`src/rtl/scalar_fpdivsqrt_arbiter.sv`:
```
// Shares one scalar_fpdivsqrt unit between NUM_REQ requesters.
// Round-robin start arbitration, one operation in flight, and a
// one-entry response buffer so the divider can start the next
// operation before the previous result has been consumed.
module scalar_fpdivsqrt_arbiter #(
  parameter int NUM_REQ = 4,
  parameter int TAG_W   = 5
) (
  input  logic                     clk,
  input  logic                     rst_n,
  input  logic                     flush_i,
  input  logic [NUM_REQ-1:0]       req_valid_i,
  output logic [NUM_REQ-1:0]       req_ready_o,
  input  logic [NUM_REQ*3-1:0]     req_fp_format_i,
  input  logic [NUM_REQ-1:0]       req_is_fdiv_i,
  input  logic [NUM_REQ*64-1:0]    req_opa_i,
  input  logic [NUM_REQ*64-1:0]    req_opb_i,
  input  logic [NUM_REQ*3-1:0]     req_rm_i,
  input  logic [NUM_REQ*TAG_W-1:0] req_tag_i,
  output logic                     div_start_valid_o,
  input  logic                     div_start_ready_i,
  output logic [2:0]               div_fp_format_o,
  output logic                     div_is_fdiv_o,
  output logic [63:0]              div_opa_o,
  output logic [63:0]              div_opb_o,
  output logic [2:0]               div_rm_o,
  output logic                     div_flush_o,
  input  logic                     div_finish_valid_i,
  output logic                     div_finish_ready_o,
  input  logic [63:0]              div_res_i,
  input  logic [4:0]               div_fflags_i,
  output logic [NUM_REQ-1:0]       resp_valid_o,
  input  logic [NUM_REQ-1:0]       resp_ready_i,
  output logic [63:0]              resp_res_o,
  output logic [4:0]               resp_fflags_o,
  output logic [TAG_W-1:0]         resp_tag_o
);

  localparam int PTR_W = $clog2(NUM_REQ);

  typedef enum logic {IDLE, BUSY} state_t;

  state_t             state_reg, state_next;
  logic [PTR_W-1:0]   rr_ptr_reg, rr_ptr_next;
  logic [PTR_W-1:0]   owner_reg;
  logic [TAG_W-1:0]   tag_reg;
  logic [PTR_W-1:0]   grant_idx;
  logic               any_valid;
  logic               start_fire;
  logic               finish_fire;
  logic               resp_pop;

  logic               resp_full_reg;
  logic [PTR_W-1:0]   resp_owner_reg;
  logic [63:0]        resp_res_reg;
  logic [4:0]         resp_fflags_reg;
  logic [TAG_W-1:0]   resp_tag_reg;

  logic [2:0]         fmt_arr [NUM_REQ];
  logic               is_fdiv_arr [NUM_REQ];
  logic [63:0]        opa_arr [NUM_REQ];
  logic [63:0]        opb_arr [NUM_REQ];
  logic [2:0]         rm_arr [NUM_REQ];
  logic [TAG_W-1:0]   tag_arr [NUM_REQ];

  // Index `off` steps above `base`, wrapping at NUM_REQ (not necessarily a power of two).
  function automatic logic [PTR_W-1:0] wrap_add(input logic [PTR_W-1:0] base, input int off);
    int sum;
    sum = int'(base) + off;
    if (sum >= NUM_REQ) sum = sum - NUM_REQ;
    return PTR_W'(sum);
  endfunction

  genvar gi;
  generate
    for (gi = 0; gi < NUM_REQ; gi++) begin : g_unpack
      assign fmt_arr[gi]     = req_fp_format_i[gi*3 +: 3];
      assign is_fdiv_arr[gi] = req_is_fdiv_i[gi];
      assign opa_arr[gi]     = req_opa_i[gi*64 +: 64];
      assign opb_arr[gi]     = req_opb_i[gi*64 +: 64];
      assign rm_arr[gi]      = req_rm_i[gi*3 +: 3];
      assign tag_arr[gi]     = req_tag_i[gi*TAG_W +: TAG_W];
    end
  endgenerate

  // Round-robin search: walk offsets from the far end down so the closest valid requester wins.
  always_comb begin
    grant_idx = '0;
    any_valid = 1'b0;
    for (int i = NUM_REQ - 1; i >= 0; i--) begin
      if (req_valid_i[wrap_add(rr_ptr_reg, i)]) begin
        grant_idx = wrap_add(rr_ptr_reg, i);
        any_valid = 1'b1;
      end
    end
  end

  // The winner's operands go to the divider unchanged, same cycle.
  assign div_fp_format_o = fmt_arr[grant_idx];
  assign div_is_fdiv_o   = is_fdiv_arr[grant_idx];
  assign div_opa_o       = opa_arr[grant_idx];
  assign div_opb_o       = opb_arr[grant_idx];
  assign div_rm_o        = rm_arr[grant_idx];
  assign div_flush_o     = flush_i;

  assign resp_pop           = resp_full_reg & resp_ready_i[resp_owner_reg];
  assign div_finish_ready_o = ~resp_full_reg | resp_pop;
  assign finish_fire        = (state_reg == BUSY) & div_finish_valid_i & div_finish_ready_o & ~flush_i;

  // Issue FSM next state and start handshake; flush overrides everything.
  always_comb begin
    state_next        = state_reg;
    rr_ptr_next       = rr_ptr_reg;
    div_start_valid_o = 1'b0;
    req_ready_o       = '0;
    start_fire        = 1'b0;
    case (state_reg)
      IDLE: begin
        div_start_valid_o = any_valid & ~flush_i;
        if (any_valid) req_ready_o[grant_idx] = div_start_ready_i & ~flush_i;
        start_fire = any_valid & ~flush_i & div_start_ready_i;
        if (start_fire) begin
          state_next  = BUSY;
          rr_ptr_next = wrap_add(grant_idx, 1);
        end
      end
      BUSY: begin
        if (finish_fire) state_next = IDLE;
      end
      default: state_next = IDLE;
    endcase
    if (flush_i) state_next = IDLE;
  end

  // FSM state, fairness pointer and the owner/tag of the operation in flight.
  always_ff @(posedge clk or negedge rst_n) begin
    if (!rst_n) begin
      state_reg  <= IDLE;
      rr_ptr_reg <= '0;
      owner_reg  <= '0;
      tag_reg    <= '0;
    end else begin
      state_reg  <= state_next;
      rr_ptr_reg <= rr_ptr_next;
      if (start_fire) begin
        owner_reg <= grant_idx;
        tag_reg   <= tag_arr[grant_idx];
      end
    end
  end

  // One-entry response buffer; a load wins over a simultaneous pop, flush wins over both.
  always_ff @(posedge clk or negedge rst_n) begin
    if (!rst_n) begin
      resp_full_reg   <= 1'b0;
      resp_owner_reg  <= '0;
      resp_res_reg    <= '0;
      resp_fflags_reg <= '0;
      resp_tag_reg    <= '0;
    end else if (flush_i) begin
      resp_full_reg <= 1'b0;
    end else if (finish_fire) begin
      resp_full_reg   <= 1'b1;
      resp_owner_reg  <= owner_reg;
      resp_res_reg    <= div_res_i;
      resp_fflags_reg <= div_fflags_i;
      resp_tag_reg    <= tag_reg;
    end else if (resp_pop) begin
      resp_full_reg <= 1'b0;
    end
  end

  // Response valid is one-hot on the buffered owner.
  always_comb begin
    resp_valid_o = '0;
    if (resp_full_reg) resp_valid_o[resp_owner_reg] = 1'b1;
  end

  assign resp_res_o    = resp_res_reg;
  assign resp_fflags_o = resp_fflags_reg;
  assign resp_tag_o    = resp_tag_reg;

endmodule

```
`config.mk`:
```
export PLATFORM = ihp-sg13g2
export DESIGN_NAME = scalar_fpdivsqrt_arbiter
export DESIGN_NICKNAME = d
export VERILOG_FILES = /design/src/rtl/scalar_fpdivsqrt_arbiter.sv
export SDC_FILE = /design/constraint.sdc
export NUM_CORES = 1
export LEC_CHECK = 0
export ABC_AREA = 1
export BUFFER_PORTS_ARGS = -buffer_cell sg13g2_buf_2
export CORE_AREA = 22 22 273 276
export DETAILED_ROUTE_END_ITERATION = 12
export DIE_AREA = 0 0 295 298
export HOLD_SLACK_MARGIN = 0.15
export PLACE_DENSITY = 0.55
export SYNTH_ARGS = -nofsm -noshare
export SYNTH_HDL_FRONTEND = slang
export SYNTH_SLANG_ARGS = --single-unit
```
`constraint.sdc`:
```
create_clock -name clk -period 3.98 [get_ports clk]
set_clock_uncertainty 0.05 [all_clocks]
set_input_delay 0.398 -clock clk [delete_from_list [all_inputs] [get_ports clk]]
set_output_delay 0.398 -clock clk [all_outputs]
set_load 0.05 [all_outputs]
```
# Word-level counts from Yosys, hierarchy flattened
# Index checks and enable logic that the tools add are counted.
dict set report op_classes {
  addsub 9
  order_cmp 14
  mux 57
  bitwise_logic 13
  reduce_logical 5
}
# operator n
set ops {}
lappend ops {{64-bit binary-select mux with 2-bit select} 2}
lappend ops {{64-bit 2-to-1 mux} 4}
lappend ops {{1-bit 2-to-1 mux} 21}
lappend ops {{2-bit by 3-bit < comparator with 1-bit output, second input constant} 6}
lappend ops {{2-bit 2-to-1 mux} 9}
lappend ops {{3-bit >= comparator, second input constant} 5}
lappend ops {{1-bit binary-select mux with 2-bit select} 6}
lappend ops {{3-bit binary-select mux with 2-bit select} 2}
lappend ops {{3-bit 2-to-1 mux} 4}
lappend ops {{4-bit 2-to-1 mux} 3}
lappend ops {{5-bit binary-select mux with 2-bit select} 1}
lappend ops {{5-bit 2-to-1 mux} 2}
lappend ops {{2-bit by 1-bit subtractor with 2-bit output, second input constant} 5}
lappend ops {{1-bit bitwise AND} 7}
lappend ops {{2-bit by 1-bit adder with 3-bit output, second input constant} 2}
lappend ops {{2-bit by 2-bit adder with 3-bit output, second input constant} 2}
lappend ops {{4-bit bitwise AND} 1}
lappend ops {{1-bit demux with 2-bit select} 2}
lappend ops {{2-bit by 1-bit >= comparator with 1-bit output, second input constant} 2}
lappend ops {{2-bit AND reduction} 2}
lappend ops {{2-bit by 3-bit >= comparator with 1-bit output, second input constant} 1}
lappend ops {{1-bit NOT} 3}
lappend ops {{2-bit NOT with 3-bit output} 1}
lappend ops {{3-bit nonzero test} 1}
lappend ops {{other kinds (3)} 4}
dict set report totals {
  register_bits 87
  in_bits 642
  out_inout_bits 220
}

# Logic depth before layout (Yosys ltp)
# Gate-level depths: netlist (run 1).
dict set report logic_depth {
  ltp_word 16
  depth_mapped 17
  ltp_nobuf 14
}

# Least setup slack after synthesis (run 1)
# Ideal clock, no wire load.
dict set report synth_timing {
  kind {input to output}
  startpoint {input port req_valid_i[3]}
  endpoint {output port div_opb_o[23]}
  arrival_time_ns 1.518
  required_ns 3.532
  setup_slack_ns 2.014
  stages 15
  n_path_buf 4
  path_cell_list {nand2_1 -> nand2_1 -> nand2_2 -> nand2_1 -> nand2_2 -> nand2_2 -> nand2_1 -> nand2_2 -> buf_8 -> nor2_2 -> buf_8 -> buf_8 -> buf_8 -> a22oi_1 -> nand2_1}
}
dict set report synth_via {
  elab_chain_cells 10
}
# item line_no
set synth_lines {}
lappend synth_lines {{from (decl)} 12} ;# input logic [NUM_REQ-1:0] req_valid_i,
lappend synth_lines {{1-bit binary-select mux with 2-bit select} 91} ;# if (req_valid_i[wrap_add(rr_ptr_reg, i)]) begin
lappend synth_lines {{1-bit 2-to-1 mux (implied by the code)} 91}
lappend synth_lines {{2-bit 2-to-1 mux (3 in a row)} 91}
lappend synth_lines {{2-bit 2-to-1 mux (*)} 91}
lappend synth_lines {{2-bit NOT with 3-bit output (implied by the code) (*)} 102} ;# assign div_opb_o = opb_arr[grant_idx];
lappend synth_lines {{64-bit binary-select mux with 2-bit select (*)} 102}
lappend synth_lines {{64-bit 2-to-1 mux (implied by the code) (*) (2 in a row)} 102}
lappend synth_lines {{to (decl)} 25} ;# output logic [63:0] div_opb_o,
# Mark *: on every way between the ends. The rest lies on a longest branch, timed or not. The select of a mux whose other input is x is not followed.

# Worst setup path in the final report (run 1)
dict set report layout_timing {
  startpoint {register rr_ptr_reg[0]}
  endpoint {output port div_opb_o[51]}
}
dict set report layout_via {
  elab_chain_cells 13
}
# item line_no
set layout_lines {}
lappend layout_lines {{from (decl)} 44} ;# logic [PTR_W-1:0] rr_ptr_reg, rr_ptr_next;
lappend layout_lines {{from (signal assigned)} 144} ;# rr_ptr_reg <= rr_ptr_next;
lappend layout_lines {{2-bit by 2-bit adder with 3-bit output} 69} ;# sum = int'(base) + off;
lappend layout_lines {{3-bit >= comparator or 2-bit by 1-bit subtractor with 2-bit output (tied branches)} 70} ;# if (sum >= NUM_REQ) sum = sum - NUM_REQ;
lappend layout_lines {{2-bit 2-to-1 mux} 70}
lappend layout_lines {{1-bit binary-select mux with 2-bit select} 91}
lappend layout_lines {{1-bit 2-to-1 mux (implied by the code)} 91}
lappend layout_lines {{2-bit 2-to-1 mux (3 in a row)} 91}
lappend layout_lines {{2-bit 2-to-1 mux (*)} 91}
lappend layout_lines {{2-bit NOT with 3-bit output (implied by the code) (*)} 102}
lappend layout_lines {{64-bit binary-select mux with 2-bit select (*)} 102}
lappend layout_lines {{64-bit 2-to-1 mux (implied by the code) (*) (2 in a row)} 102}
# Marked as above.

==> out/results.ini, run 1 <==
[route]
routed_wl_mm = 73.6
vias = 10237
drt-pass1-iter-count = 5
wire_per_inst_um = 42.6
route.detailed.drc = 0
viasPerCell = 5.92
ant_nets = 0
first_iter_violations = 579

[finish]
largest_reg_flops = 64
drive_gt1_frac = 0.523
area_delta_synth_final_pct = 65.0
nets = 2363
diodes = 0

[synth]
synth-seq-area-share = 0.347
yosysUniqueCellTypes = 27
synth_top_area_cell = dfrbpq_1
synth_area_leaders = dfrbpq_1 35%, a22oi_1 24%, mux2_1 10%, nand2_1 10%, buf_8 6.5%
yosys-top-cells-count = 271 x a22oi_1, 169 x nand2_1, 87 x dfrbpq_1
ys_ff_latch = 87
ys_warn_count = 1
syn-cell-area_um2 = 12300
synth_most_common_cell = a22oi_1
ys.flop_type = dfrbpq_1
syn_area_per_cell_um2 = 15.6
netlist_instances = 787
syn_nets = 1429
synth.top_cell.area_share = 0.347

[sta]
fmax_ghz = 0.321
fin_setup_tns_ns = 0
rsz0062_at_grt = no
worst_pin_slew_ns = 0.364
relSlewSlack = 0.855
hold_ws_ns = 0.228
min_period_over_period = 0.782
finalSetupViolCount = 0
setup_slack_ns = 0.866
hold_viol = 0
fanout_violations = 1
final_max_slew_viol_count = 0
fin_crit_ns = 3.11

[outcome]
status = complete, but fails checks
violations = fanout limit

[clocking]
cts_buffers = 17
cts_num_sinks = 87
clk_transition_reported_paths_ns = 0.03
cts_resized = 0
root_buffer = buf_8
ctsHoldBuffers = 0
clk_path_buf_depth = 2
h-tree-depth = 4
postCtsSetupBuffers = 0
insertion_delay_ns = 0.29
cts_tree = done

[hold_path]
min_delay_path_depth = 2
whs_endpoint = state_reg
min_from = flush_i
hp-class = input port to flip-flop

[setup_path]
ff2ff_setup_slack_ns = 1.92
r2r-start = rr_ptr_reg[0]
reg2reg_depth = 15
crit_type = flip-flop to output pin
arrival_ns = 2.67
cp.required_ns = 3.53
r2r_end = tag_reg[1]
cp-end-kind = output pin
worstPathMaxFanout = 8
critPathLaunchType = flip-flop

[floorplanning]
dieArea_um2 = 87900
tap-cell-count = 0
die_w_um = 295
core_area_um2 = 63500
die_height_um = 298
std_cell_rows = 67
io_pins = 862
initial_core_util = 0.194

[placed_design]
globalplace.congestion = 0.721
preCtsSetupSlack_ns = 1.13
dp_hpwl_mm = 66.6
portBuffers = 861

[run]
drv_cap = 0

[global_route]
grt_pass1_vias = 10703
grt_pass1_wl_mm = 97.1
grt_max_degree = 17
grt_usage = 0.103
antenna_found_initial = 0
grt-ovfl-total = 0

[cell families (layout without fill, tap and decap cells)]
family          count (synthesis)  after routing  synth area share
compound gates                286            286             0.251
simple gates                  247            247             0.158
xor+xnor                        2              2           0.00236
mux                            71             71             0.105
flops                          87             87             0.347
buf+inv                        94           1035             0.136
[critical path: stages (launching register included)]
cell	delay [ns]
dfrbpq_1	0.20
buf_1	0.20
xor2_1	0.22
nand2_2	0.10
nand2_1	0.06
nand2_2	0.07
nand2_2	0.04
nand2_1	0.06
nand2_2	0.06
buf_1	0.18
nand2_2	0.14
inv_2	0.13
buf_1	0.15
buf_1	0.17
buf_1	0.20
a22oi_1	0.09
nand2_1	0.09
buf_2	0.19
[final cells by class]
| cell class | instances | area (um2) |
|---|---|---|
| clock buffer | 17 | 749 |
| clock inverter | 9 | 49.0 |
| fill | 4307 | 43200 |
| inverter | 19 | 107 |
| multi-input combinational | 606 | 6360 |
| sequential | 87 | 4260 |
| timing repair buffer | 990 | 8760 |
[metal layers]
| layer | global-route usage | vias to the layer above | share of wire | routed length (um) |
|---|---|---|---|---|
| Metal4 | 0.00789 | 2 | 0.048 | 3510 |
| Metal2 | 0.231 | 4916 | 0.47 | 34800 |
| Metal5 | 0 | - | 0.000081 | 6 |
| Metal1 | - | 4907 | - | - |
| Metal3 | 0.179 | 412 | 0.48 | 35300 |
[how the worst max path moves through the flow]
stage	from	to	slack [ns]	cells past startpoint
floorplan	req_valid_i[3]	div_opb_o[23]	2.01	15
global placement	req_valid_i[0]	div_opb_o[4]	1.18	16
detailed placement	rr_ptr_reg[0]	div_opa_o[32]	1.13	17
CTS	rr_ptr_reg[0]	div_opa_o[32]	0.81	17
global route	rr_ptr_reg[0]	div_opa_o[36]	0.53	18
finish	rr_ptr_reg[0]	div_opb_o[51]	0.87	17
[cell usage in the layout, fill, tap and decap left out, drive strengths merged, types with 5 or more instances in the layout]
cell type / synthesis / layout
nand2: 177 / 177
a21oi: 9 / 9
nand3: 17 / 17
inv: 19 / 28
nor2b: 9 / 9
o21ai: 5 / 5
dfrbpq: 87 / 87
mux2: 71 / 71
nor2: 29 / 29
nor3: 12 / 12
buf: 75 / 1007
a22oi: 271 / 271
[metrics by stage]
| step | area (um2) | util | std cells |
|---|---|---|---|
| 3_5_place_dp | 19500 | 0.307 | 1702 |
| 2_1_floorplan | 12300 | - | 787 |
| 3_3_place_gp | 19500 | 0.307 | 1702 |
| 5_1_grt | 20300 | 0.320 | 1728 |
| 4_1_cts | 20300 | 0.320 | 1728 |
| 6_report | 20300 | 0.320 | 1728 |
Power of run 1 is not shown: default switching activity piles up to over one toggle a cycle in this logic, so the estimate is an artifact.
==> inputs of run 2 (changes only) <==
- CORE_AREA: 22 22 273 276 -> 22 22 271 274
- DIE_AREA: 0 0 295 298 -> 0 0 293 296
- PLACE_DENSITY: 0.55 -> 0.58
- clock period: 3.98 -> 2.8 ns (I/O delays scaled with it)
==> out/results.ini, run 2 (synthesis results as in run 1) <==
[outcome]
status = complete, but fails checks
violations = fanout limit

[sta]
final_max_slew_viol_count = 0  ; unchanged
finalSetupViolCount = 0  ; unchanged
hold_viol = 0  ; unchanged
relSlewSlack = 0.857  ; +0.00257
hold_ws_ns = 0.167  ; -0.0614 ns
fin_setup_tns_ns = 0  ; unchanged
fin_crit_ns = 2.53
worst_pin_slew_ns = 0.358  ; -0.00645 ns
min_period_over_period = 0.902
fmax_ghz = 0.396
fanout_violations = 1  ; unchanged
rsz0062_at_grt = no

[setup_path]
max_stage_delay_ns = 0.19  ; -0.03 ns
slowest_stage = dfrbpq_1
crit_chain = buf_2 > xor2_1 > nand2_2 > nand2_1 > nand2_2 > nand3_1 > nand2_2 > nor2_2 > buf_2 > buf_1 > buf_1 > a22oi_1 > nand2_1 > buf_2
arrival_ns = 2.20  ; -0.47 ns
crit_type = flip-flop to output pin
critPathLaunchType = flip-flop
cp.required_ns = 2.47  ; -1.06 ns
r2r-start = resp_owner_reg[0]
cp_top_family = buffers and inverters
r2r_end = resp_res_o[39]
cp-end-kind = output pin
ff2ff_setup_slack_ns = 0.95  ; -0.97 ns
critPathBufInv = 5  ; -2
worstPathMaxFanout = 8  ; unchanged
reg2reg_depth = 9  ; -6

[route]
ant_nets = 0  ; unchanged
wire_per_inst_um = 42.5  ; -0.21%
drt-pass1-iter-count = 5  ; unchanged
first_iter_violations = 675  ; +17%
vias = 10854  ; +6.0%
viasPerCell = 5.98  ; +0.89%
routed_wl_mm = 77.2  ; +4.9%
route.detailed.drc = 0  ; unchanged

[floorplanning]
std_cell_rows = 66  ; -1.5%
io_pins = 862  ; unchanged
die_w_um = 293  ; -0.68%
dieArea_um2 = 86700  ; -1.3%
die_height_um = 296  ; -0.67%
initial_core_util = 0.198  ; +0.00445
tap-cell-count = 0  ; unchanged
core_area_um2 = 62000  ; -2.2%

[hold_path]
min_from = div_res_i[51]
hp-class = input port to flip-flop
min_delay_path_depth = 2  ; unchanged
whs_endpoint = resp_res_o[51]

[finish]
largest_reg_flops = 64  ; unchanged
drive_gt1_frac = 0.510  ; -0.0127
final_cell_mix = 880 x buf_2, 271 x a22oi_1, 169 x nand2_1, 121 x buf_1, 87 x dfrbpq_1
diodes = 0  ; unchanged
area_delta_synth_final_pct = 76.9
stdcell_count = 1816  ; +5.1%
nets = 2451  ; +3.7%
final_common_cell = buf_2
utilization = 0.350  ; +0.0308

[placed_design]
dp.cells = 1721  ; +1.1%
portBuffers = 861  ; unchanged
dp_hpwl_mm = 67.0  ; +0.53%
globalplace.congestion = 0.714  ; -0.97%

[global_route]
grt-ovfl-total = 0  ; unchanged
antenna_found_initial = 0  ; unchanged
grt_pass1_vias = 11091  ; +3.6%
grt_usage = 0.110  ; +0.00678
grt_pass1_wl_mm = 102  ; +4.9%
grt_max_degree = 17  ; unchanged

[clocking]
postCtsSetupBuffers = 0  ; unchanged
cts_tree = done
clk_path_buf_depth = 2  ; unchanged
cts_num_sinks = 87  ; unchanged
cts_buffers = 17  ; unchanged
root_buffer = buf_8
clk_transition_reported_paths_ns = 0.03  ; about the same
insertion_delay_ns = 0.29  ; about the same
h-tree-depth = 4  ; unchanged

[run]
drv_cap = 0  ; unchanged

==> run 2: stage by stage <==
stage / setup slack [ns] / area (um2)
6_report: 0.273 / 21700
5_1_grt: 0.0607 / 21700
4_1_cts: 0.00299 / 21700
3_5_place_dp: 0.344 / 19800
3_3_place_gp: 0.387 / 19800
2_1_floorplan: 0.971 / 12300
==> run 2: worst max-delay path by stage <==
stage / startpoint / to / slack [ns] / cells past startpoint
after floorplan: rr_ptr_reg[0] / div_opb_o[23] / 0.97 / 15
after global placement: rr_ptr_reg[0] / div_opa_o[47] / 0.39 / 14
after detailed placement: rr_ptr_reg[0] / div_opa_o[47] / 0.34 / 14
after CTS: rr_ptr_reg[0] / div_opa_o[47] / 0.003 / 14
after global routing: rr_ptr_reg[0] / div_opb_o[62] / 0.06 / 16
final: rr_ptr_reg[0] / div_opa_o[15] / 0.27 / 14
==> run 2: final cells by class <==
type                       instances  area, um2
fill                            4118      40300
inverter                          19        107
timing repair buffer            1078      10200
multi-input combinational        606       6360
sequential                        87       4260
clock inverter                     9       49.0
clock buffer                      17        749
==> run 2: repair_timing <==
action / 4_1_cts / 5_1_grt
hold buffers: 69 / 0
endpoints found under the setup margin: 0 / 100
gates resized for setup: 0 / 5
endpoints found under the hold margin: 70 / 0
==> run 2: layer usage <==
metal / vias to the layer above / share of wire / wire, um / GRT usage
Metal5: - / 0.0013 / 100 / 0
Metal4: 13 / 0.050 / 3870 / 0.00584
Metal3: 471 / 0.46 / 35600 / 0.182
Metal2: 5286 / 0.49 / 37700 / 0.260
Metal1: 5084 / - / - / -
Power of run 2 is left out for the same reason.
==> inputs of run 3 (changes only) <==
- CORE_AREA: 22 22 271 274 -> 22 22 272 275
- DIE_AREA: 0 0 293 296 -> 0 0 294 297
- PLACE_DENSITY: 0.58 -> 0.56
- clock period: 2.8 -> 2.68 ns (I/O delays scaled with it)
==> out/results.ini, run 3 (synthesis results as in run 1) <==
[floorplanning]
die_w_um = 294  ; +0.34%
dieArea_um2 = 87300  ; +0.68%
io_pins = 862  ; unchanged
tap-cell-count = 0  ; unchanged
initial_core_util = 0.197  ; -0.000762
std_cell_rows = 66  ; unchanged
core_area_um2 = 62300  ; +0.39%
die_height_um = 297  ; +0.34%

[outcome]
violations = fanout limit
status = complete, but fails checks

[sta]
fin_crit_ns = 2.51
relSlewSlack = 0.896  ; +0.0391
hold_viol = 0  ; unchanged
worst_pin_slew_ns = 0.260  ; -0.0981 ns
min_period_over_period = 0.935
hold_ws_ns = 0.212  ; +0.0445 ns
fanout_violations = 1  ; unchanged
setup_slack_ns = 0.173  ; -0.0998 ns
finalSetupViolCount = 0  ; unchanged
rsz0062_at_grt = no
fmax_ghz = 0.399
fin_setup_tns_ns = 0  ; unchanged
final_max_slew_viol_count = 0  ; unchanged

[clocking]
cts_buffers = 17  ; unchanged
clk_transition_reported_paths_ns = 0.03  ; about the same
clk_path_buf_depth = 2  ; unchanged
root_buffer = buf_8
insertion_delay_ns = 0.29  ; about the same
cts_tree = done
h-tree-depth = 4  ; unchanged
cts_num_sinks = 87  ; unchanged

[setup_path]
crit_chain = buf_2 > nor2_2 > nor3_2 > or2_1 > nand2_2 > nand2_1 > nand2_2 > nor2_2 > buf_8 > buf_1 > buf_1 > a22oi_1 > nand2_1 > buf_2
reg2reg_depth = 9  ; unchanged
worstPathMaxFanout = 8  ; unchanged
ff2ff_setup_slack_ns = 0.81  ; -0.14 ns
arrival_ns = 2.19  ; about the same
cp-end-kind = output pin
max_stage_delay_ns = 0.25  ; +0.06 ns
crit_type = flip-flop to output pin
r2r-start = resp_owner_reg[0]
critPathLaunchType = flip-flop
slowest_stage = dfrbpq_1
r2r_end = resp_res_o[34]
cp.required_ns = 2.36  ; -0.11 ns

[route]
routed_wl_mm = 78.6  ; +1.7%
viasPerCell = 6.06  ; +1.4%
wire_per_inst_um = 43.3  ; +1.9%
route.detailed.drc = 0  ; unchanged
drt-pass1-iter-count = 5  ; unchanged
ant_nets = 0  ; unchanged
drt-metal2-wl_mm = 36.1  ; -4.2%
first_iter_violations = 748  ; +11%
dr_wl_metal4_mm = 5.17  ; +34%
vias = 10999  ; +1.3%
metal3_length_mm = 36.7  ; +3.2%

[finish]
fill_cells = 4117  ; -0.024%
area_delta_synth_final_pct = 77.1
final_common_cell = buf_2
diodes = 0  ; unchanged
largest_reg_flops = 64  ; unchanged
nets = 2449  ; -0.082%
final_cell_mix = 885 x buf_2, 271 x a22oi_1, 169 x nand2_1, 106 x buf_1, 87 x dfrbpq_1
drive_gt1_frac = 0.517  ; +0.00608

[global_route]
grt_pass1_wl_mm = 103  ; +1.3%
grt-ovfl-total = 0  ; unchanged
grt_max_degree = 17  ; unchanged
grt_usage = 0.111  ; +0.00131
grt_pass1_vias = 11117  ; +0.23%
antenna_found_initial = 0  ; unchanged

[placed_design]
dp_hpwl_mm = 68.7  ; +2.6%
globalplace.congestion = 0.744  ; +4.2%
preCtsSetupSlack_ns = 0.358  ; +0.0140 ns
portBuffers = 861  ; unchanged

[hold_path]
min_delay_path_depth = 5  ; +3
min_from = req_tag_i[1]
hp-class = input port to flip-flop
whs_endpoint = tag_reg[1]

[run]
drv_cap = 0  ; unchanged

## run 3: through the flow
step	area (um2)	util	cells
floorplan	12300	-	787
global placement	19700	0.317	1713
detailed placement	19700	0.317	1713
CTS	21700	0.348	1810
global route	21800	0.350	1814
finish	21800	0.350	1814
## run 3: layout make-up
| type | count | area [um2] | share of cell area |
|---|---|---|---|
| flip-flops and latches | 87 | 4260 | 0.196 |
| inverters | 19 | 111 | 0.00509 |
| repair buffers | 1076 | 10200 | 0.470 |
| multi-input cells | 606 | 6360 | 0.292 |
| clock inverters | 9 | 49.0 | 0.00225 |
| clock buffers | 17 | 749 | 0.0344 |
## run 3: how the worst max path moves through the flow
stage	startpoint	slack (ns)	endpoint	cells after the start
2_1_floorplan	rr_ptr_reg[0]	0.86	div_opb_o[23]	15
6_report	rr_ptr_reg[0]	0.17	div_opb_o[7]	14
3_5_place_dp	rr_ptr_reg[0]	0.36	div_opb_o[37]	14
3_3_place_gp	rr_ptr_reg[0]	0.41	div_opa_o[13]	16
5_1_grt	rr_ptr_reg[0]	0.005	div_opa_o[0]	14
4_1_cts	rr_ptr_reg[0]	0.03	div_opb_o[37]	14
## run 3: timing repair
item	in CTS	in global routing
resized for setup	0	19
hold buffers	71	0
hold endpoints to repair	73	0
endpoints found under the setup margin	0	119
setup buffers	0	4
## run 3: layer usage
layer | GRT usage | share of wire
Metal2 | 0.253 | 0.46
Metal3 | 0.187 | 0.47
Metal4 | 0.00945 | 0.066
Metal5 | 0.00282 | 0.0074
## run 3: worst max-delay path, delay by kind of cell, from the launching register on
| kind | cells | cell delay (ns) |
|---|---|---|
| AO/OA/AOI/OAI | 1 | 0.10 |
| flip-flops | 1 | 0.25 |
| AND/OR/NAND/NOR | 8 | 0.73 |
| buffers and inverters | 5 | 0.81 |
Power of run 3 is left out for the same reason.
